This run uses the ASAP7 PDK with modified .lib files. The gates' delay, capacitance and power values were changed, so the results differ from those of the original ASAP7. The other PDK files (.lef, .gds, wire RC) are unchanged.

--- config.mk ---
export PLATFORM = asap7
export DESIGN_NAME = pipeline_hazard_ctrl
export DESIGN_NICKNAME = d
export VERILOG_FILES = /design/src/rtl/pipeline_hazard_ctrl.sv
export SDC_FILE = /design/constraint.sdc
export NUM_CORES = 1
export LEC_CHECK = 0
export BUFFER_PORTS_ARGS = -buffer_cell BUFx4_ASAP7_75t_R
export CAP_MARGIN = 5
export CORE_MARGIN = 3
export CORE_UTILIZATION = 40
export CORNER = WC
export DETAILED_ROUTE_END_ITERATION = 16
export PLACE_DENSITY = 0.65
export REMOVE_ABC_BUFFERS = 1
export SYNTH_ARGS = -nofsm -noshare
export SYNTH_HDL_FRONTEND = slang
export SYNTH_SLANG_ARGS = --single-unit
export TNS_END_PERCENT = 5
export WC_NLDM_LIB_FILES = /design/modified/asap7sc7p5t_AO_RVT_SS_nldm_211120.lib /design/modified/asap7sc7p5t_INVBUF_RVT_SS_nldm_220122.lib /design/modified/asap7sc7p5t_OA_RVT_SS_nldm_211120.lib /design/modified/asap7sc7p5t_SIMPLE_RVT_SS_nldm_211120.lib /design/modified/asap7sc7p5t_SEQ_RVT_SS_nldm_220123.lib
--- constraint.sdc ---
# times in ps, capacitances in fF
create_clock -name clk -period 1190 [get_ports clk]
set_input_delay 238 -clock clk [delete_from_list [all_inputs] [get_ports clk]]
set_output_delay 238 -clock clk [all_outputs]
set_load 0.5 [all_outputs]
--- src/rtl/pipeline_hazard_ctrl.sv ---
// Stall/flush controller for the 5-stage pipeline; control outputs are combinational (0-cycle latency).
// Backpressure: dmem/imem waits and load-use hazards hold or bubble the upstream pipeline registers.
module pipeline_hazard_ctrl #(
  parameter int MEM_TIMEOUT = 255,
  parameter int CNT_W       = 32
) (
  input  logic             clk,
  input  logic             reset,
  input  logic [4:0]       id_rs1,
  input  logic [4:0]       id_rs2,
  input  logic             id_rs1_ren,
  input  logic             id_rs2_ren,
  input  logic             ex_mem_read,
  input  logic [4:0]       ex_rd,
  input  logic             ex_redirect,
  input  logic             mem_req,
  input  logic             dmem_ready,
  input  logic             imem_ready,
  output logic             pc_en,
  output logic             redirect_take,
  output logic             if_id_valid,
  output logic             if_id_flush,
  output logic             id_ex_valid,
  output logic             id_ex_flush,
  output logic             ex_mem_valid,
  output logic             ex_mem_flush,
  output logic             mem_wb_valid,
  output logic             mem_wb_flush,
  output logic             mem_timeout_err,
  output logic [CNT_W-1:0] stall_cycles,
  output logic [CNT_W-1:0] flush_events
);

  localparam logic [1:0] RUN       = 2'd0;
  localparam logic [1:0] DMEM_WAIT = 2'd1;
  localparam logic [1:0] ERROR     = 2'd2;

  localparam logic [15:0]      TIMEOUT_W = 16'(MEM_TIMEOUT);
  localparam logic [CNT_W-1:0] CNT_MAX   = '1;
  localparam logic [CNT_W-1:0] CNT_ONE   = {{(CNT_W-1){1'b0}}, 1'b1};

  logic [1:0]  fsm;
  logic [15:0] wait_cnt;
  logic        drop_pending;

  logic dmem_stall;
  logic load_use;
  logic take_redirect;
  logic take_drop;

  assign dmem_stall = !dmem_ready && ((fsm == RUN && mem_req) || fsm == DMEM_WAIT);
  assign load_use   = ex_mem_read && (ex_rd != 5'd0) &&
                      ((id_rs1_ren && id_rs1 == ex_rd) || (id_rs2_ren && id_rs2 == ex_rd));

  // Rule decisions that also feed state updates; ERROR and dmem stall mask everything below.
  assign take_redirect = reset && (fsm != ERROR) && !dmem_stall && ex_redirect;
  assign take_drop     = reset && (fsm != ERROR) && !dmem_stall && !ex_redirect &&
                         !load_use && drop_pending && imem_ready;

  always_comb begin
    pc_en         = 1'b0;
    redirect_take = 1'b0;
    if_id_valid   = 1'b0;
    if_id_flush   = 1'b0;
    id_ex_valid   = 1'b0;
    id_ex_flush   = 1'b0;
    ex_mem_valid  = 1'b0;
    ex_mem_flush  = 1'b0;
    mem_wb_valid  = 1'b0;
    mem_wb_flush  = 1'b0;
    if (!reset) begin
      if_id_flush  = 1'b1;
      id_ex_flush  = 1'b1;
      ex_mem_flush = 1'b1;
      mem_wb_flush = 1'b1;
    end else if (fsm == ERROR || dmem_stall) begin
      mem_wb_flush = 1'b1;
    end else if (ex_redirect) begin
      redirect_take = 1'b1;
      pc_en         = 1'b1;
      if_id_flush   = 1'b1;
      id_ex_flush   = 1'b1;
      ex_mem_valid  = 1'b1;
      mem_wb_valid  = 1'b1;
    end else if (load_use) begin
      id_ex_flush  = 1'b1;
      ex_mem_valid = 1'b1;
      mem_wb_valid = 1'b1;
    end else if (take_drop || !imem_ready) begin
      if_id_flush  = 1'b1;
      id_ex_valid  = 1'b1;
      ex_mem_valid = 1'b1;
      mem_wb_valid = 1'b1;
    end else begin
      pc_en        = 1'b1;
      if_id_valid  = 1'b1;
      id_ex_valid  = 1'b1;
      ex_mem_valid = 1'b1;
      mem_wb_valid = 1'b1;
    end
  end

  always_ff @(posedge clk) begin
    if (!reset) begin
      fsm             <= RUN;
      wait_cnt        <= 16'd0;
      mem_timeout_err <= 1'b0;
    end else begin
      case (fsm)
        RUN: begin
          if (mem_req && !dmem_ready) begin
            fsm      <= DMEM_WAIT;
            wait_cnt <= 16'd1;
          end
        end
        DMEM_WAIT: begin
          if (dmem_ready) begin
            fsm      <= RUN;
            wait_cnt <= 16'd0;
          end else if (wait_cnt == TIMEOUT_W) begin
            fsm             <= ERROR;
            mem_timeout_err <= 1'b1;
          end else begin
            wait_cnt <= wait_cnt + 16'd1;
          end
        end
        default: fsm <= ERROR;
      endcase
    end
  end

  // A redirect during an outstanding fetch leaves a stale instruction in flight to discard.
  always_ff @(posedge clk) begin
    if (!reset) begin
      drop_pending <= 1'b0;
    end else if (take_redirect && !imem_ready) begin
      drop_pending <= 1'b1;
    end else if (take_drop) begin
      drop_pending <= 1'b0;
    end
  end

  always_ff @(posedge clk) begin
    if (!reset) begin
      stall_cycles <= '0;
      flush_events <= '0;
    end else begin
      if (fsm != ERROR && !pc_en && stall_cycles != CNT_MAX) begin
        stall_cycles <= stall_cycles + CNT_ONE;
      end
      if (redirect_take && flush_events != CNT_MAX) begin
        flush_events <= flush_events + CNT_ONE;
      end
    end
  end

endmodule

--- asap7_excerpts/config.mk ---
# Excerpt of asap7/config.mk
# The design's config.mk overrides what is set with ?=.
export DONT_USE_CELLS          = *x1p*_ASAP7* *xp*_ASAP7*
export DONT_USE_CELLS          += SDF* ICG*
export IO_PLACER_H             ?= M4
export IO_PLACER_V             ?= M5
export PLACE_DENSITY ?= 0.60
export MIN_ROUTING_LAYER       ?= M2
export MIN_CLK_ROUTING_LAYER   ?= M4
export MAX_ROUTING_LAYER       ?= M7
--- asap7_excerpts/tech.lef ---
# Excerpt of asap7/lef/asap7_tech_1x_201209.lef
LAYER M1
  TYPE ROUTING ;
  DIRECTION VERTICAL ;
  PITCH 0.036 ;
  WIDTH 0.018 ;
END M1
LAYER M2
  TYPE ROUTING ;
  DIRECTION HORIZONTAL ;
  WIDTH 0.018 ;
  PITCH 0.045 0.036 ;
END M2
LAYER M3
  TYPE ROUTING ;
  DIRECTION VERTICAL ;
  PITCH 0.036 ;
  WIDTH 0.018 ;
END M3
LAYER M4
  TYPE ROUTING ;
  DIRECTION HORIZONTAL ;
  PITCH 0.048 ;
  WIDTH 0.024 ;
END M4
LAYER M5
  TYPE ROUTING ;
  DIRECTION VERTICAL ;
  PITCH 0.048 ;
  WIDTH 0.024 ;
END M5
LAYER M6
  TYPE ROUTING ;
  DIRECTION HORIZONTAL ;
  PITCH 0.064 ;
  WIDTH 0.032 ;
END M6
LAYER M7
  TYPE ROUTING ;
  DIRECTION VERTICAL ;
  PITCH 0.064 ;
  WIDTH 0.032 ;
  TYPE ROUTING ;
  DIRECTION VERTICAL ;
END M7
# Excerpt of asap7/lef/asap7sc7p5t_28_R_1x_220121a.lef
SITE asap7sc7p5t
  CLASS CORE ;
  SIZE 0.054 BY 0.270 ;
END asap7sc7p5t
--- asap7_excerpts/setRC.tcl ---
# Excerpt of asap7/setRC.tcl
# kohm/um and fF/um, for estimates until the routed wires are extracted.
set_layer_rc -layer M2 -resistance 4.62311E-02 -capacitance 1.84542E-01
set_layer_rc -layer M3 -resistance 3.63251E-02 -capacitance 1.53955E-01
set_layer_rc -layer M4 -resistance 2.03083E-02 -capacitance 1.89434E-01
set_layer_rc -layer M5 -resistance 1.93005E-02 -capacitance 1.71593E-01
set_layer_rc -layer M6 -resistance 1.18619E-02 -capacitance 1.76146E-01
set_layer_rc -layer M7 -resistance 1.25311E-02 -capacitance 1.47030E-01
set_wire_rc -signal -resistance 3.23151E-02 -capacitance 1.73323E-01
set_wire_rc -clock -resistance 5.13971E-02 -capacitance 1.44549E-01
--- asap7_excerpts/modified/cells.lib ---
/* modified .lib: these are not the original PDK's values */
/* Excerpt of the modified library that the flow read. It holds, for a selection of cell families,
   the type with the most total area after synthesis (run 1). It also covers part of the worst setup
   path after layout (run 1). Delay tables are given for some arcs of that path, cut to the rows and
   columns near its slews and loads. Where several tables fit an arc's edges, the slowest sets its
   delay; tables that set no delay on this path are left out. Further tables are examples, with
   their first few index points only. All files have the units and conditions of the first. Other
   cells, attributes and tables are omitted. */
/* /design/modified/asap7sc7p5t_AO_RVT_SS_nldm_211120.lib (modified) */
library (asap7sc7p5t_AO_RVT_SS_nldm_211120) {
  delay_model : table_lookup;
  capacitive_load_unit (1,ff);
  leakage_power_unit : "1pW";
  time_unit : "1ps";
  voltage_unit : "1V";
  input_threshold_pct_fall : 50;
  input_threshold_pct_rise : 50;
  nom_voltage : 0.63;
  output_threshold_pct_fall : 50;
  output_threshold_pct_rise : 50;
  slew_lower_threshold_pct_fall : 10;
  slew_lower_threshold_pct_rise : 10;
  slew_upper_threshold_pct_fall : 90;
  slew_upper_threshold_pct_rise : 90;
  lu_table_template (delay_template_7x7_x1) {
    variable_1 : input_net_transition;
    variable_2 : total_output_net_capacitance;
  }
  cell (AO21x1_ASAP7_75t_R) {
    area : 0.08748;
    leakage_power () {
      value : 877.564;
    }
    pin (Y) {
      direction : output;
      function : "(A1 * A2) + (B)";
      timing () {
        related_pin : "B";
        timing_sense : positive_unate;
        timing_type : combinational;
        when : "(!A1 * A2)";
        cell_fall (delay_template_7x7_x1) {
          index_1 ("80, 160");
          index_2 ("1.44, 2.88, 5.76");
          values ( \
            "45.2071, 52.5092, 65.4562", \
            "54.0343, 61.581, 74.7885" \
          );
        }
      }
    }
    pin (A1) {
      direction : input;
      capacitance : 0.596827;
    }
    pin (A2) {
      direction : input;
      capacitance : 0.612772;
    }
    pin (B) {
      direction : input;
      capacitance : 0.613804;
    }
  }
}
/* /design/modified/asap7sc7p5t_INVBUF_RVT_SS_nldm_220122.lib (modified) */
library (asap7sc7p5t_INVBUF_RVT_SS_nldm_211120) {
  lu_table_template (delay_template_7x7_x1) {
    variable_1 : input_net_transition;
    variable_2 : total_output_net_capacitance;
  }
  power_lut_template (power_template_7x7_x1) {
    variable_1 : input_transition_time;
    variable_2 : total_output_net_capacitance;
  }
  cell (BUFx2_ASAP7_75t_R) {
    area : 0.0729;
    leakage_power () {
      value : 1093.82;
    }
    pin (Y) {
      direction : output;
      function : "A";
      internal_power () {
        related_pin : "A";
        rise_power (power_template_7x7_x1) {
          index_1 ("5, 10");
          index_2 ("1.44, 2.88");
          values ( \
            "0.113655, 0.118832", \
            "0.112084, 0.117087" \
          );
        }
      }
    }
    pin (A) {
      direction : input;
      capacitance : 0.420395;
    }
  }
  cell (BUFx4_ASAP7_75t_R) {
    area : 0.10206;
    pin (Y) {
      direction : output;
      function : "A";
      timing () {
        related_pin : "A";
        timing_sense : positive_unate;
        timing_type : combinational;
        cell_rise (delay_template_7x7_x1) {
          index_1 ("5, 10, 20, 40, 80, 160, 320");
          index_2 ("2.88, 5.76, 11.52, 23.04, 46.08, 92.16");
          values ( \
            "28.821, 33.9467, 42.815, 59.2537, 91.369, 155.222", \
            "30.3091, 35.4624, 44.3251, 60.7776, 92.911, 156.733", \
            "33.4351, 38.5763, 47.4285, 63.8898, 95.9992, 159.864", \
            "40.041, 45.1504, 53.9988, 70.4675, 102.629, 166.485", \
            "51.4347, 56.6527, 65.508, 81.8776, 114.09, 177.898", \
            "67.3689, 72.9872, 82.0476, 98.6007, 130.7, 194.439", \
            "89.2826, 95.4944, 105.265, 122.021, 154.066, 217.795" \
          );
        }
      }
    }
    pin (A) {
      direction : input;
      capacitance : 0.42445;
    }
  }
  cell (INVx1_ASAP7_75t_R) {
    area : 0.04374;
    leakage_power () {
      value : 424.295;
    }
    pin (Y) {
      direction : output;
      function : "!A";
      timing () {
        related_pin : "A";
        timing_sense : negative_unate;
        timing_type : combinational;
        cell_fall (delay_template_7x7_x1) {
          index_1 ("80, 160");
          index_2 ("1.44, 2.88, 5.76");
          values ( \
            "31.6098, 43.1472, 60.1171", \
            "42.9924, 58.8906, 82.9788" \
          );
        }
      }
    }
    pin (A) {
      direction : input;
      capacitance : 0.596129;
    }
  }
}
/* /design/modified/asap7sc7p5t_OA_RVT_SS_nldm_211120.lib (modified) */
library (asap7sc7p5t_OA_RVT_SS_nldm_211120) {
  lu_table_template (delay_template_7x7_x1) {
    variable_1 : input_net_transition;
    variable_2 : total_output_net_capacitance;
  }
  power_lut_template (power_template_7x7_x1) {
    variable_1 : input_transition_time;
    variable_2 : total_output_net_capacitance;
  }
  cell (OA21x2_ASAP7_75t_R) {
    area : 0.10206;
    pin (Y) {
      direction : output;
      function : "(A1 * B) + (A2 * B)";
      timing () {
        related_pin : "B";
        timing_sense : positive_unate;
        timing_type : combinational;
        when : "(A1 * !A2)";
        cell_rise (delay_template_7x7_x1) {
          index_1 ("40, 80");
          index_2 ("1.44, 2.88");
          values ( \
            "40.1875, 45.9779", \
            "48.4416, 54.4008" \
          );
        }
      }
    }
    pin (A1) {
      direction : input;
      capacitance : 0.502745;
    }
    pin (A2) {
      direction : input;
      capacitance : 0.532066;
    }
    pin (B) {
      direction : input;
      capacitance : 0.520976;
    }
  }
  cell (OAI21x1_ASAP7_75t_R) {
    area : 0.11664;
    leakage_power () {
      value : 1527.37;
    }
    pin (Y) {
      direction : output;
      function : "(!A1 * !A2) + (!B)";
      internal_power () {
        related_pin : "B";
        when : "(!A1 * A2)";
        rise_power (power_template_7x7_x1) {
          index_1 ("5, 10");
          index_2 ("0.72, 1.44, 2.88");
          values ( \
            "0.203044, 0.205585, 0.207814", \
            "0.199435, 0.20197, 0.205564" \
          );
        }
      }
    }
    pin (A1) {
      direction : input;
      capacitance : 1.00768;
    }
    pin (A2) {
      direction : input;
      capacitance : 0.85688;
    }
    pin (B) {
      direction : input;
      capacitance : 1.14421;
    }
  }
}
/* /design/modified/asap7sc7p5t_SIMPLE_RVT_SS_nldm_211120.lib (modified) */
library (asap7sc7p5t_SIMPLE_RVT_SS_nldm_211120) {
  lu_table_template (delay_template_7x7_x1) {
    variable_1 : input_net_transition;
    variable_2 : total_output_net_capacitance;
  }
  cell (AND2x2_ASAP7_75t_R) {
    area : 0.08748;
    pin (Y) {
      direction : output;
      function : "(A * B)";
      timing () {
        related_pin : "B";
        timing_sense : positive_unate;
        timing_type : combinational;
        cell_rise (delay_template_7x7_x1) {
          index_1 ("20, 40");
          index_2 ("23.04, 46.08");
          values ( \
            "64.7968, 110.603", \
            "68.6886, 114.569" \
          );
        }
      }
    }
    pin (A) {
      direction : input;
      capacitance : 0.357997;
    }
    pin (B) {
      direction : input;
      capacitance : 0.39231;
    }
  }
  cell (AND3x1_ASAP7_75t_R) {
    area : 0.08748;
    leakage_power () {
      value : 1161.01;
    }
    pin (Y) {
      direction : output;
      function : "(A * B * C)";
    }
    pin (A) {
      direction : input;
      capacitance : 0.438934;
    }
    pin (B) {
      direction : input;
      capacitance : 0.408906;
    }
    pin (C) {
      direction : input;
      capacitance : 0.408274;
    }
  }
  cell (NAND2x1_ASAP7_75t_R) {
    area : 0.08748;
    leakage_power () {
      value : 836.318;
    }
    pin (Y) {
      direction : output;
      function : "(!A) + (!B)";
      timing () {
        related_pin : "A";
        timing_sense : negative_unate;
        timing_type : combinational;
        cell_rise (delay_template_7x7_x1) {
          index_1 ("5, 10, 20");
          index_2 ("0.72, 1.44, 2.88");
          values ( \
            "11.926, 15.7076, 23.1114", \
            "13.236, 17.05, 24.4845", \
            "16.0545, 19.8454, 27.2802" \
          );
        }
      }
    }
    pin (A) {
      direction : input;
      capacitance : 0.758417;
    }
    pin (B) {
      direction : input;
      capacitance : 0.758044;
    }
  }
  cell (NOR2x1_ASAP7_75t_R) {
    area : 0.08748;
    leakage_power () {
      value : 906.195;
    }
    pin (Y) {
      direction : output;
      function : "(!A * !B)";
      timing () {
        related_pin : "B";
        timing_sense : negative_unate;
        timing_type : combinational;
        cell_rise (delay_template_7x7_x1) {
          index_1 ("20, 40, 80");
          index_2 ("2.88, 5.76");
          values ( \
            "20.5161, 32.8255", \
            "24.7634, 37.0617", \
            "31.7995, 45.7769" \
          );
        }
      }
    }
    pin (A) {
      direction : input;
      capacitance : 0.893195;
    }
    pin (B) {
      direction : input;
      capacitance : 0.907871;
    }
  }
  cell (OR3x1_ASAP7_75t_R) {
    area : 0.08748;
    leakage_power () {
      value : 757.096;
    }
    pin (Y) {
      direction : output;
      function : "(A) + (B) + (C)";
      timing () {
        related_pin : "A";
        timing_sense : positive_unate;
        timing_type : combinational;
        cell_rise (delay_template_7x7_x1) {
          index_1 ("5, 10, 20");
          index_2 ("0.72, 1.44, 2.88");
          values ( \
            "14.4381, 18.0958, 25.1047", \
            "15.747, 19.4227, 26.4646", \
            "18.3573, 22.0135, 28.9753" \
          );
        }
      }
    }
    pin (A) {
      direction : input;
      capacitance : 0.67549;
    }
    pin (B) {
      direction : input;
      capacitance : 0.628411;
    }
    pin (C) {
      direction : input;
      capacitance : 0.629052;
    }
  }
  cell (XOR2x2_ASAP7_75t_R) {
    area : 0.16038;
    leakage_power () {
      value : 1744.51;
    }
    pin (Y) {
      direction : output;
      function : "(A * !B) + (!A * B)";
      timing () {
        related_pin : "A";
        timing_sense : positive_unate;
        timing_type : combinational;
        when : "!B";
        cell_rise (delay_template_7x7_x1) {
          index_1 ("5, 10, 20");
          index_2 ("1.44, 2.88");
          values ( \
            "29.8049, 35.3138", \
            "31.1191, 36.6163", \
            "33.383, 38.88" \
          );
        }
      }
    }
    pin (A) {
      direction : input;
      capacitance : 0.771002;
    }
    pin (B) {
      direction : input;
      capacitance : 0.820052;
    }
  }
}
/* /design/modified/asap7sc7p5t_SEQ_RVT_SS_nldm_220123.lib (modified) */
library (asap7sc7p5t_SEQ_RVT_SS_nldm_220123) {
  lu_table_template (delay_template_7x7) {
    variable_1 : input_net_transition;
    variable_2 : total_output_net_capacitance;
  }
  power_lut_template (passive_power_template_7x1) {
    variable_1 : input_transition_time;
  }
  cell (DFFHQNx1_ASAP7_75t_R) {
    area : 0.2916;
    leakage_power () {
      value : 3179.72;
    }
    pin (QN) {
      direction : output;
      function : "IQN";
      timing () {
        related_pin : "CLK";
        timing_sense : non_unate;
        timing_type : rising_edge;
        cell_rise (delay_template_7x7) {
          index_1 ("5, 10, 20");
          index_2 ("0.72, 1.44, 2.88");
          values ( \
            "71.6492, 79.5961, 92.6087", \
            "73.5285, 81.47, 94.4887", \
            "77.3559, 85.2923, 98.3061" \
          );
        }
      }
    }
    pin (CLK) {
      direction : input;
      capacitance : 0.37071;
      internal_power () {
        when : "(!D * !QN)";
        fall_power (passive_power_template_7x1) {
          index_1 ("5, 10");
          values ( \
            "0.333963, 0.332407" \
          );
        }
      }
    }
    pin (D) {
      direction : input;
      capacitance : 0.435523;
    }
    ff (IQN,IQNN) {
      clocked_on : "CLK";
      next_state : "!D";
    }
  }
}
# results with the modified .lib
Yosys cells after proc, flatten, opt, wreduce, memory -nomap -nowiden
Index checks and enable logic that the tools add are counted.
{"block": "word_totals", "regBits": 84, "out_inout_bits": 75, "wordCells": 95}
{"block": "classes", "addsub": 3, "eq_ne": 11, "mux": 39, "n_bitwise": 1, "reduce_logical": 35}
{"cell": "adder 32 x 1 -> 32 bit, second input constant", "n": 2}
{"cell": "inequality test 32 bit, second input constant", "n": 2}
{"cell": "2-to-1 mux 16 bit", "n": 3}
{"cell": "case mux 16 bit (2 select lines)", "n": 1}
{"cell": "2-to-1 mux 1 bit", "n": 31}
{"cell": "logical AND 1 bit", "n": 18}
{"cell": "adder 16 x 1 -> 16 bit, second input constant", "n": 1}
{"cell": "equality test 16 x 8 -> 1 bit, second input constant", "n": 1}
{"cell": "equality test 5 bit", "n": 2}
{"cell": "zero test 1 bit", "n": 6}
{"cell": "2-to-1 mux 2 bit", "n": 3}
{"cell": "AND reduction 3 bit", "n": 2}
{"cell": "nonzero test 5 bit", "n": 1}
{"cell": "logical OR 1 bit", "n": 4}
{"cell": "case mux 2 bit (2 select lines)", "n": 1}
{"cell": "nonzero test 2 bit", "n": 2}
{"cell": "inequality test 3 x 2 -> 1 bit, second input constant", "n": 1}
{"cell": "inequality test 3 bit, second input constant", "n": 1}
{"cell": "equality test 2 x 1 -> 1 bit, second input constant", "n": 1}
{"cell": "equality test 2 bit, second input constant", "n": 1}
{"cell": "zero test 2 bit", "n": 1}
{"cell": "inequality test 2 x 1 -> 1 bit, second input constant", "n": 1}
{"cell": "inequality test 2 bit, second input constant", "n": 1}
{"cell": "AND reduction 2 bit", "n": 1}
{"cell": "inverter 1 bit", "n": 1}

Logic depth before layout (Yosys ltp)
Gate-level depths: netlist (run 1).
{"block": "depth", "depth_word": 19, "depth_mapped": 12, "depth_no_buf": 7}

Worst setup path before layout (run 1)
OpenSTA, ideal clock, no wires.
{"block": "synth_path", "kind": "input to output", "startpoint": "input dmem_ready", "endpoint": "output pc_en", "arrival_ps": 510.7, "setup_slack_ps": 441.3, "path_stages": 8, "path_buffers": 3, "cell_sequence": "INVx1 > OA211x2 > BUFx2 > NOR2x1 > OA21x2 > AND2x2 > BUFx2 > BUFx2"}
{"block": "synth_via", "elab_chain_len": 14, "elab_cells_between_ends": 15}
{"item": "start: declaration", "line": "17", "rtl": "input logic dmem_ready,"}
{"item": "zero test 1 bit *", "line": "51", "rtl": "assign dmem_stall = !dmem_ready && ((fsm == RUN && mem_req) || fsm == DMEM_WAIT);"}
{"item": "logical AND 1 bit *", "line": "51"}
{"item": "zero test 1 bit", "line": "57", "rtl": "assign take_drop = reset && (fsm != ERROR) && !dmem_stall && !ex_redirect &&"}
{"item": "logical AND 1 bit (3 in a row)", "line": "57"}
{"item": "logical AND 1 bit (2 in a row)", "line": "58", "rtl": "!load_use && drop_pending && imem_ready;"}
{"item": "logical OR 1 bit", "line": "89", "rtl": "end else if (take_drop || !imem_ready) begin"}
{"item": "2-to-1 mux 1 bit", "line": "89"}
{"item": "2-to-1 mux 1 bit", "line": "85", "rtl": "end else if (load_use) begin"}
{"item": "2-to-1 mux 1 bit", "line": "78", "rtl": "end else if (ex_redirect) begin"}
{"item": "2-to-1 mux 1 bit *", "line": "76", "rtl": "end else if (fsm == ERROR || dmem_stall) begin"}
{"item": "2-to-1 mux 1 bit *", "line": "71", "rtl": "if (!reset) begin"}
{"item": "end: declaration", "line": "19", "rtl": "output logic pc_en,"}
Mark *: on every way between the ends. The rest lies on a longest branch, timed or not.

Worst setup path in the final report (run 1)
{"block": "layout_path", "startpoint": "input reset", "endpoint": "output pc_en"}
{"block": "layout_via", "elab_chain_len": 12}
{"item": "start: declaration", "line": "8", "rtl": "input logic reset,"}
{"item": "logical AND 1 bit (4 in a row)", "line": "57"}
{"item": "logical AND 1 bit (2 in a row)", "line": "58"}
{"item": "logical OR 1 bit", "line": "89"}
{"item": "2-to-1 mux 1 bit", "line": "89"}
{"item": "2-to-1 mux 1 bit", "line": "85"}
{"item": "2-to-1 mux 1 bit", "line": "78"}
{"item": "2-to-1 mux 1 bit", "line": "76"}
{"item": "2-to-1 mux 1 bit *", "line": "71"}
Marked as above.

Use of the excerpt's cells after synthesis (run 1)
{"lib_cell": "DFFHQNx1", "n": 84, "total_area_um2": 24.494}
{"lib_cell": "OAI21x1", "n": 48, "total_area_um2": 5.599}
{"lib_cell": "BUFx2", "n": 70, "total_area_um2": 5.103}
{"lib_cell": "OR3x1", "n": 49, "total_area_um2": 4.287}
{"lib_cell": "INVx1", "n": 77, "total_area_um2": 3.368}
{"lib_cell": "AND3x1", "n": 36, "total_area_um2": 3.149}
{"lib_cell": "XOR2x2", "n": 13, "total_area_um2": 2.085}
{"lib_cell": "AND2x2", "n": 19, "total_area_um2": 1.662}
{"lib_cell": "NAND2x1", "n": 18, "total_area_um2": 1.575}
{"lib_cell": "AO21x1", "n": 12, "total_area_um2": 1.050}
{"lib_cell": "OA21x2", "n": 5, "total_area_um2": 0.510}
{"lib_cell": "NOR2x1", "n": 4, "total_area_um2": 0.350}
{"lib_cell": "other types (16)", "n": 131, "total_area_um2": 15.338}
{"lib_cell": "total", "n": 566, "total_area_um2": 68.570}

Worst setup path after layout (run 1), arc by arc
Loads are pin plus wire capacitance. Wire resistance can move a delay away from a plain table lookup.
{"block": "layout_path_start", "kind": "input to output", "port_arrival_ps": 238.0}
{"lib_cell": "BUFx4", "pins": "A to Y", "edges": "rise to rise", "input_wire_delay_ps": 0.0, "input_slew_ps": 0.1, "load_cap_fF": 40.35, "cell_delay_ps": 74.2, "t_out_ps": 312.2}
{"lib_cell": "INVx1", "pins": "A to Y", "edges": "rise to fall", "input_wire_delay_ps": 17.4, "input_slew_ps": 151.4, "load_cap_fF": 5.67, "cell_delay_ps": 79.5, "t_out_ps": 409.1}
{"lib_cell": "AO21x1", "pins": "B to Y", "edges": "fall to fall", "input_wire_delay_ps": 0.7, "input_slew_ps": 90.3, "load_cap_fF": 4.17, "cell_delay_ps": 59.2, "t_out_ps": 469.0}
{"lib_cell": "NOR2x1", "pins": "B to Y", "edges": "fall to rise", "input_wire_delay_ps": 0.4, "input_slew_ps": 45.9, "load_cap_fF": 4.06, "cell_delay_ps": 30.8, "t_out_ps": 500.2}
{"lib_cell": "OA21x2", "pins": "B to Y", "edges": "rise to rise", "input_wire_delay_ps": 0.3, "input_slew_ps": 46.8, "load_cap_fF": 2.22, "cell_delay_ps": 44.7, "t_out_ps": 545.1}
{"lib_cell": "AND2x2", "pins": "B to Y", "edges": "rise to rise", "input_wire_delay_ps": 0.2, "input_slew_ps": 25.0, "load_cap_fF": 25.49, "cell_delay_ps": 65.4, "t_out_ps": 610.7}
{"lib_cell": "BUFx4", "pins": "A to Y", "edges": "rise to rise", "input_wire_delay_ps": 7.8, "input_slew_ps": 128.7, "load_cap_fF": 0.78, "cell_delay_ps": 57.2, "t_out_ps": 675.6}
{"block": "layout_path_end", "arrival_ps": 675.7, "required_ps": 952.0, "setup_slack_ps": 276.3}

# results with the modified .lib
==> results of run 1 <==
==> cells in the mapped netlist, drive strengths merged <==
master / instances / share of area [%]
BUF: 94 / 12
DFFHQN: 84 / 36
INV: 77 / 4.9
OR3: 49 / 6.3
OAI21: 48 / 8.2
AND3: 36 / 4.6
OA211: 32 / 5.4
OR4: 25 / 3.7
AND2: 19 / 2.4
NAND2: 18 / 2.3
OR2: 15 / 1.9
AO21: 13 / 1.7
OR5: 13 / 2.2
XOR2: 13 / 3.0
XNOR2: 9 / 2.1
AOI21: 5 / 0.85
OA21: 5 / 0.74
NOR2: 4 / 0.51
AND4: 2 / 0.30
AND5: 1 / 0.17
AO31: 1 / 0.34
AOI221: 1 / 0.30
NOR3: 1 / 0.23
OAI22: 1 / 0.21
==> cell type report <==
| cell class | instances | area, um2 |
|---|---|---|
| clock inverter | 3 | 0.204 |
| tap | 94 | 2.74 |
| multi-input combinational | 311 | 32.6 |
| sequential | 84 | 24.5 |
| inverter | 77 | 3.37 |
| clock buffer | 12 | 1.55 |
| timing repair buffer | 98 | 10.0 |
| fill | 879 | 90.9 |
==> worst max path at each step <==
| stage | to | start | slack, ps |
|---|---|---|---|
| after floorplan | if_id_flush | ex_rd[4] | 503 |
| after global placement | pc_en | reset | 295 |
| after detailed placement | pc_en | reset | 285 |
| after CTS | pc_en | reset | 284 |
| after global routing | pc_en | reset | 251 |
| final | pc_en | reset | 276 |
==> where the power goes <==
group | leakage, nW | switching, mW | internal (mW)
Clock | 17.7 | 0.0194 | 0.0167
Combinational | 604 | 0.00513 | 0.00453
Sequential | 214 | 0.000618 | 0.0490
Total | 836 | 0.0252 | 0.0702
==> layer usage <==
layer | up-vias | wire, um | share of wire (%)
M6 | 0 | 0 | 0
M4 | 72 | 192 | 13
M5 | 0 | 114 | 7.8
M3 | 247 | 636 | 43
M7 | - | 0 | 0
M2 | 2479 | 519 | 35
M1 | 1883 | - | -
==> kinds of logic (layout without fill, tap and decap cells) <==
kind of cell	Yosys count	in the layout	synth area share [%]
simple gates	183	183	24.6
flops	84	84	35.7
compound gates	106	106	17.7
xor+xnor	22	22	5.15
buf+inv	171	190	16.8
==> critical path, cell delays in order <==
cell and delay (ps):
BUFx4 74, INVx1 80, AO21x1 59, NOR2x1 31, OA21x2 45, AND2x2 65, BUFx4 57
==> through the flow <==
step	cell area, um2	setup WS (ps)	utilization [%]	hold slack (ps)
floorplan	60.4	503	-	82.2
global placement	73.2	295	44.1	86.6
detailed placement	73.2	285	44.1	87.3
CTS	74.9	284	45.2	87.5
global route	74.9	251	45.2	89.6
finish	74.9	276	45.2	86.8
==> state kept, by name, indices dropped and copies added, names as in the netlist <==
name,cells
drop_pending,1
flush_events,32
fsm,2
mem_timeout_err,1
stall_cycles,32
wait_cnt,16
==> results.toml, run 1 <==
[power]
power_density_nw_per_um2 = 1280
power_leakage_nw = 836
power_mw = 0.0962
vdd_ir_drop_max_uv = 466

[timing]
fin_crit_sh_pct = 76.8
max_freq_mhz = 1090
finalCriticalPeriod_ps = 914
rsz0062_at_grt = "no"
hold_viol = 0
max_slew_margin_pct = 28.0
finalClockSkew_ps = 5.49
setup_viol = 0
final-max-slew-violation-count = 0
setup_tns_ps = 0
worst_pin_slew_ps = 231

[setup_path]
reg2reg_to = "stall_cycles[0]"
cp-end-kind = "output pin"
r2r_start = "stall_cycles[2]"
crit_type = "in2out"
crit_fanout = 69
r2r_slack_ps = 525
startpoint_type = "input pin"
critPathArrivalTime_ps = 676
reg2reg_depth = 7
required_ps = 952

[logic_synthesis]
ys_seq_elements = 84
synth_area_um2 = 68.6
yosys_warnings = 1
yosysSeqAreaShare_pct = 35.7
syn_area_per_cell_um2 = 0.121
ys_types = 28
syn_inst = 566

[clocking]
postCtsSetupBuffers = 0
cts_buffers = 9
cts_tree = "built"
cts_hold_buf = 0
clk_path_buf_depth = 2
insertion_delay_ps = 76
root_buffer = "BUFx4"
clk_pin_slew_worst_paths_ps = 27
cts_resized = 0
cts.sinks = 84
h-tree-depth = 3

[global_route]
grt_util_m2_pct = 9.21
grt.m3_usage_pct = 8.51
grt_max_degree = 70
grt_pass1_vias = 4346
overflow = 0
busiest_layer = "M2"
track_usage_pct = 4.79
grt_pass1_wl_um = 2250
grt_use_m4_pct = 3.24

[die]
initial_core_util_pct = 41.3
coreArea_um2 = 166
die_w_um = 19.1
die_y_um = 19.1
fp.dieArea_um2 = 365
ioPinCount = 99
rows = 47

[job]
maxCapViolations = 0

[detailed_routing]
route.detailed.drc = 0
dr.pass1.iters = 4
wl_um = 1460
vias = 4681
drt_iter0_drc = 153
post_drt_wl_per_cell_um = 2.15
viasPerCell = 6.89
ant_nets = 0

[hold_path]
hp-class = "reg2reg"
min-delay-start = "flush_events[6]"
hold_depth = 1
holdPathEnd = "flush_events[6]"

[layout]
nNetsFinal = 605
drive_above_1_share_pct = 35.6
diodes = 0
final_cells = 679
final_common_cell = "BUFx4"
area_delta_synth_final_pct = 9.27
final_cell_mix = "107 x BUFx4, 84 x DFFHQNx1, 77 x INVx1"

[placed_design]
dp_cells = 664
port_buffers = 98
gp_congestion = 0.582
hpwl_um = 1140

[run_status]
status = "finished clean"
Power figures use the tool's default switching activity.
==> run 2: changes to the inputs <==
Settings changed: ABC_AREA set to 1, PLACE_DENSITY 0.65 to 0.64.
Clock period 1190 ps to 882 ps, I/O delays scaled along.
# results with the modified .lib
==> run 2 against run 1 <==
Worst hold slack worse by 6.3 ps. Clock power is 67% higher. First-iteration DRC count is 23% lower. Sequential power increased by 38%. Total power is 60% higher. Synthesized cell count rose by 28%. Via count is 24% higher. Count of clock-buffer cells in the layout did not move. Area after synthesis is 22% higher. Register-to-register slack worse by 200 ps.
==> results.toml, run 2 <==
[logic_synthesis]
yosys_warnings = 1
synth.top_cell.area_share_pct = 29.3
synth_flop_cell = "DFFHQNx1"
synth_most_common_cell = "NOR2x1"
ys_types = 35
ys_seq_elements = 84
ys_top_cells_by_area = "DFFHQNx1 29%, NOR2x1 17%, AND3x1 8.4%, XOR2x2 4.6%, AND2x2 4.5%"
synth_area_um2 = 83.6
syn_area_per_cell_um2 = 0.116
syn_inst = 723
yosysSeqAreaShare_pct = 29.3
synth_top_area_cell = "DFFHQNx1"
yosys-top-cells-count = "164 x NOR2x1, 84 x DFFHQNx1, 80 x AND3x1, 80 x INVx1, 43 x AND2x2"
async_flop_share_pct = 0

[die]
rows = 52
coreArea_um2 = 202
initial_core_util_pct = 41.3
die_w_um = 20.5
die_y_um = 20.5
ioPinCount = 99
fp.dieArea_um2 = 418

[setup_path]
critPathLaunch = "ex_rd[0]"
r2r_start = "stall_cycles[3]"
critPathArrivalTime_ps = 479
crit_type = "in2out"
timing.critical_path.buf_inv = 2
cp_cell_sequence = "BUFx4 -> AND2x2 -> NOR2x1 -> NOR2x1 -> NAND3x1 -> NAND2x1 -> NAND2x1 -> NAND3x1 -> NAND3x1 -> NAND2x1 -> BUFx4"
crit_fanout = 23
required_ps = 706
critical_path.max_stage_delay_ps = 85
cp_top_family = "simple AND/OR/NAND/NOR gates"
cp_slowest_cell = "NAND3x1"
cp-end-kind = "output pin"
startpoint_type = "input pin"

[clocking]
cts.sinks = 84
cts_resized = 0
insertion_delay_ps = 79
postCtsSetupBuffers = 0
root_buffer = "BUFx4"
cts_buffers = 9
clk_path_buf_depth = 2
clk_pin_slew_worst_paths_ps = 31
cts_tree = "built"
cts_hold_buf = 0
h-tree-depth = 3

[detailed_routing]
route.detailed.drc = 0
post_drt_wl_per_cell_um = 2.01
wl_um = 1810
drt_iter0_drc = 118
dr.pass1.iters = 4
vias = 5793
viasPerCell = 6.44
ant_nets = 0

[layout]
reg_top3 = "flush_events x32, stall_cycles x32, wait_cnt x16"
diodes = 0
fillers = 1061
seqCellArea_um2 = 24.5
multi_input_area_um2 = 50.6
finalInstanceArea_um2 = 95.3
final_common_cell = "NOR2x1"
nNetsFinal = 815
area_delta_synth_final_pct = 14.0
drive_above_1_share_pct = 29.5
final_cell_mix = "164 x NOR2x1, 107 x BUFx4, 84 x DFFHQNx1"

[power]
power_leakage_nw = 951
vdd_ir_drop_max_uv = 687
p_int_mw = 0.108
power_frac_clock_pct = 39.1
power_frac_comb_pct = 16.3
p_switching_mw = 0.0453
p_sw_share_pct = 29.4
seq_power_share_pct = 44.6
power_density_nw_per_um2 = 1620

[timing]
finalClockSkew_ps = 5.73
setup_tns_ps = 0
worst_pin_slew_ps = 216
max_slew_margin_pct = 32.5
final-max-slew-violation-count = 0
rsz0062_at_grt = "no"
fin_crit_sh_pct = 74.3
setup_viol = 0
hold_viol = 0
max_freq_mhz = 1530
finalCriticalPeriod_ps = 655

[global_route]
grt_pass1_wl_um = 2810
overflow = 0
grt_pass1_vias = 5560
track_usage_pct = 5.19
grt_max_degree = 58

[placed_design]
port_buffers = 98
gp_congestion = 0.538
hpwl_um = 1410
place_area_um2 = 93.0

[hold_path]
hp-class = "reg2reg"
min-delay-start = "flush_events[4]"

[run_status]
status = "finished clean"

[job]
maxCapViolations = 0
## run 2: cell count changes in the layout (fill, tap and decap cells not counted), moves of 30 or more
| cell | previous run | this run |
|---|---|---|
| NOR2x1 | 4 | 164 |
| OR3x1 | 49 | 1 |
| AND3x1 | 36 | 80 |
| OAI21x1 | 48 | 6 |
| OA211x2 | 32 | 1 |
| AND4x1 | 2 | 32 |
## run 2: path summary, 6_finish.rpt
check	slack, ps	depth (start not counted)	endpoint
setup reg to reg	324	10	stall_cycles[2]
hold / removal	80	1	flush_events[4]
hold reg to reg	80	1	flush_events[4]
setup / recovery	227	11	pc_en
## run 2: logic make-up (layout without fill, tap and decap cells)
family	Yosys count	count (layout)	synth area share, %
compound gates	53	53	6.70
xor+xnor	25	25	4.80
buf+inv	142	215	10.2
flops	84	84	29.3
simple gates	419	419	49.0
## run 2: worst register-to-register path, delay by kind of cell (launching register included)
family | cells | stage delay (ps)
AO/OA/AOI/OAI | 1 | 99
flip-flops | 1 | 108
buffers and inverters | 1 | 42
AND/OR/NAND/NOR | 8 | 288
## run 2: layout make-up
type                       count  share of cell area [%]
timing repair buffer         100                    10.7
inverter                      99                    4.90
multi-input combinational    497                    53.1
tap                          104                    3.18
clock buffer                  12                    2.00
clock inverter                 4                   0.383
sequential                    84                    25.7
## run 2: power groups by stage
stage	clock (mW)	sequential [mW]	combinational (mW)
finish	0.0603	0.0687	0.0252
global route	0.0641	0.0688	0.0269
CTS	0.0616	0.0687	0.0257
detailed placement	0	0.0713	0.0256
global placement	0	0.0712	0.0253
floorplan	0	0.0711	0.0171
## run 2: per-stage QoR
step           worst slack [ps]  total power, mW  std cells  hold WS, ps  utilization [%]
6_report                    227            0.154        900         80.5             47.1
5_1_grt                     211            0.160        900         85.4             47.1
3_5_place_dp                226           0.0969        884         79.3             45.9
4_1_cts                     227            0.156        900         80.6             47.1
3_3_place_gp                231           0.0966        884         79.8             45.9
2_1_floorplan               140           0.0883        680         77.1                -
## run 2: per-layer routing
metal,track usage (%),wire [um],share of wire [%],up-vias
M1,-,-,-,2415
M2,10.7,682,38,3065
M3,10.7,891,49,236
M4,2.14,144,8.0,77
M5,1.49,86,4.8,0
M6,0,0,0,0
M7,0,0,0,-
==> run 3: changes to the inputs <==
Clock period 882 ps to 620 ps, I/O delays scaled along.
# results with the modified .lib
==> run 3 against run 2 <==
Combinational power rose by 42%. Final cell count rose by 0.33%. Clock skew rose by 0.89 ps. Largest cell class unchanged. Flip-flop and latch count did not move. First-iteration DRC count fell by 11%. Die area did not move. Sequential power rose by 42%. Clock power rose by 4.1%. Non-clock buffer count rose by 3. Worst setup slack got worse by 150 ps. Utilization fell by 0.28 points. Total power rose by 27%.
==> results.toml, run 3 (same netlist as run 2, synthesis figures left out) <==
[timing]
finalCriticalPeriod_ps = 540
max_freq_mhz = 1850
finalClockSkew_ps = 6.61
setup_viol = 0
rsz0062_at_grt = "no"
final-max-slew-violation-count = 0
hold_viol = 0
fin_crit_sh_pct = 87.2
worst_pin_slew_ps = 220
max_slew_margin_pct = 31.3
hold_ws_ps = 75.4

[setup_path]
critPathArrivalTime_ps = 416
reg2reg_depth = 10
cp_cell_sequence = "AND3x1 -> NOR2x1 -> AND3x1 -> INVx1 -> NOR3x1 -> OA21x2 -> OR3x1 -> BUFx4"
critical_path.max_stage_delay_ps = 115
reg2reg_to = "stall_cycles[4]"
startpoint_type = "flip-flop"
crit_type = "reg2out"
r2r_slack_ps = 156
crit_path_frequent_cell = "AND3x1"
cp-end-kind = "output pin"
required_ps = 496
cp_slowest_cell = "DFFHQNx1"
r2r_start = "stall_cycles[3]"
crit_fanout = 6

[power]
power_leakage_nw = 943
vdd_ir_drop_max_uv = 893
power_density_nw_per_um2 = 2070

[layout]
final_cell_mix = "164 x NOR2x1, 107 x BUFx4, 84 x DFFHQNx1"
diodes = 0
nNetsFinal = 818
final_util_pct = 46.8
drive_above_1_share_pct = 29.8
reg_top3 = "flush_events x32, stall_cycles x32, wait_cnt x16"
final_common_cell = "NOR2x1"
fillers = 1059
area_delta_synth_final_pct = 13.3

[clocking]
cts_resized = 0
cts.sinks = 84
cts_hold_buf = 0
cts_buffers = 9
h-tree-depth = 3
clk_path_buf_depth = 2
insertion_delay_ps = 79
cts_tree = "built"
root_buffer = "BUFx4"
clk_pin_slew_worst_paths_ps = 35
postCtsSetupBuffers = 0

[detailed_routing]
post_drt_wl_per_cell_um = 1.99
viasPerCell = 6.47
wl_um = 1790
vias = 5845
route.detailed.drc = 0
dr.pass1.iters = 6
drt_iter0_drc = 105
ant_nets = 0

[hold_path]
holdPathEnd = "drop_pending"
min-delay-start = "imem_ready"
hp-class = "in2reg"
hold_depth = 3

[run_status]
status = "finished clean"

[die]
die_y_um = 20.5
ioPinCount = 99
initial_core_util_pct = 41.3
rows = 52
die_w_um = 20.5
fp.dieArea_um2 = 418
coreArea_um2 = 202

[placed_design]
gp_congestion = 0.535
hpwl_um = 1410
port_buffers = 98

[global_route]
grt_pass1_wl_um = 2800
track_usage_pct = 5.15
grt_pass1_vias = 5530
grt_max_degree = 58
overflow = 0

[job]
maxCapViolations = 0
## run 3: cell count changes in the layout (fill, tap and decap cells not counted)
cell / before / now
INVx3: 3 / 4
BUFx4f: 1 / 0
INVx2: 16 / 18
BUFx24: 2 / 0
INVx5: 2 / 1
BUFx2: 0 / 1
BUFx3: 1 / 4
## run 3: worst max path at each step
stage,startpoint,endpoint,slack (ps)
after floorplan,reset,pc_en,-17
after global placement,dmem_ready,if_id_flush,108
after detailed placement,dmem_ready,if_id_flush,106
after CTS,fsm[1],if_id_flush,76
after global routing,fsm[1],if_id_flush,60
final,fsm[1],if_id_flush,80
## run 3: critical path: cells and delay by family (launching register included)
family / cells / cell delay [ps]
compound gates: 1 / 40
simple gates: 5 / 132
buf+inv: 2 / 50
flops: 1 / 115
## run 3: layer usage
metal / track usage, % / wire length [um]
M4: 1.87 / 141
M2: 11.1 / 690
M7: 0 / 0
M6: 0 / 0
M3: 10.5 / 880
M5: 1.49 / 82
## run 3: where the power goes
group | total, mW | switching [mW] | internal [mW]
logic | 0.0359 | 0.0201 | 0.0150
clock network | 0.0628 | 0.0408 | 0.0219
registers | 0.0977 | 0.00208 | 0.0954
## run 3: final cells by class
cell class	instances	area [um2]	share of cell area (%)
Clock buffer	10	0.991	1.05
Clock inverter	6	0.452	0.477
Inverter	99	4.67	4.93
Multi-Input combinational cell	497	50.6	53.4
Sequential cell	84	24.5	25.9
Tap cell	104	3.03	3.20
Timing Repair Buffer	103	10.5	11.1
## run 3: stage by stage
step                      TNS [ps]  power, mW  cell area [um2]  setup slack, ps  std cells
after global routing             0      0.204             94.7             60.0        903
after global placement           0      0.137             93.3              108        887
final                            0      0.196             94.7             79.6        903
after floorplan              -17.5      0.125             79.7            -17.5        680
after detailed placement         0      0.138             93.3              106        887
after CTS                        0      0.199             94.7             75.6        903
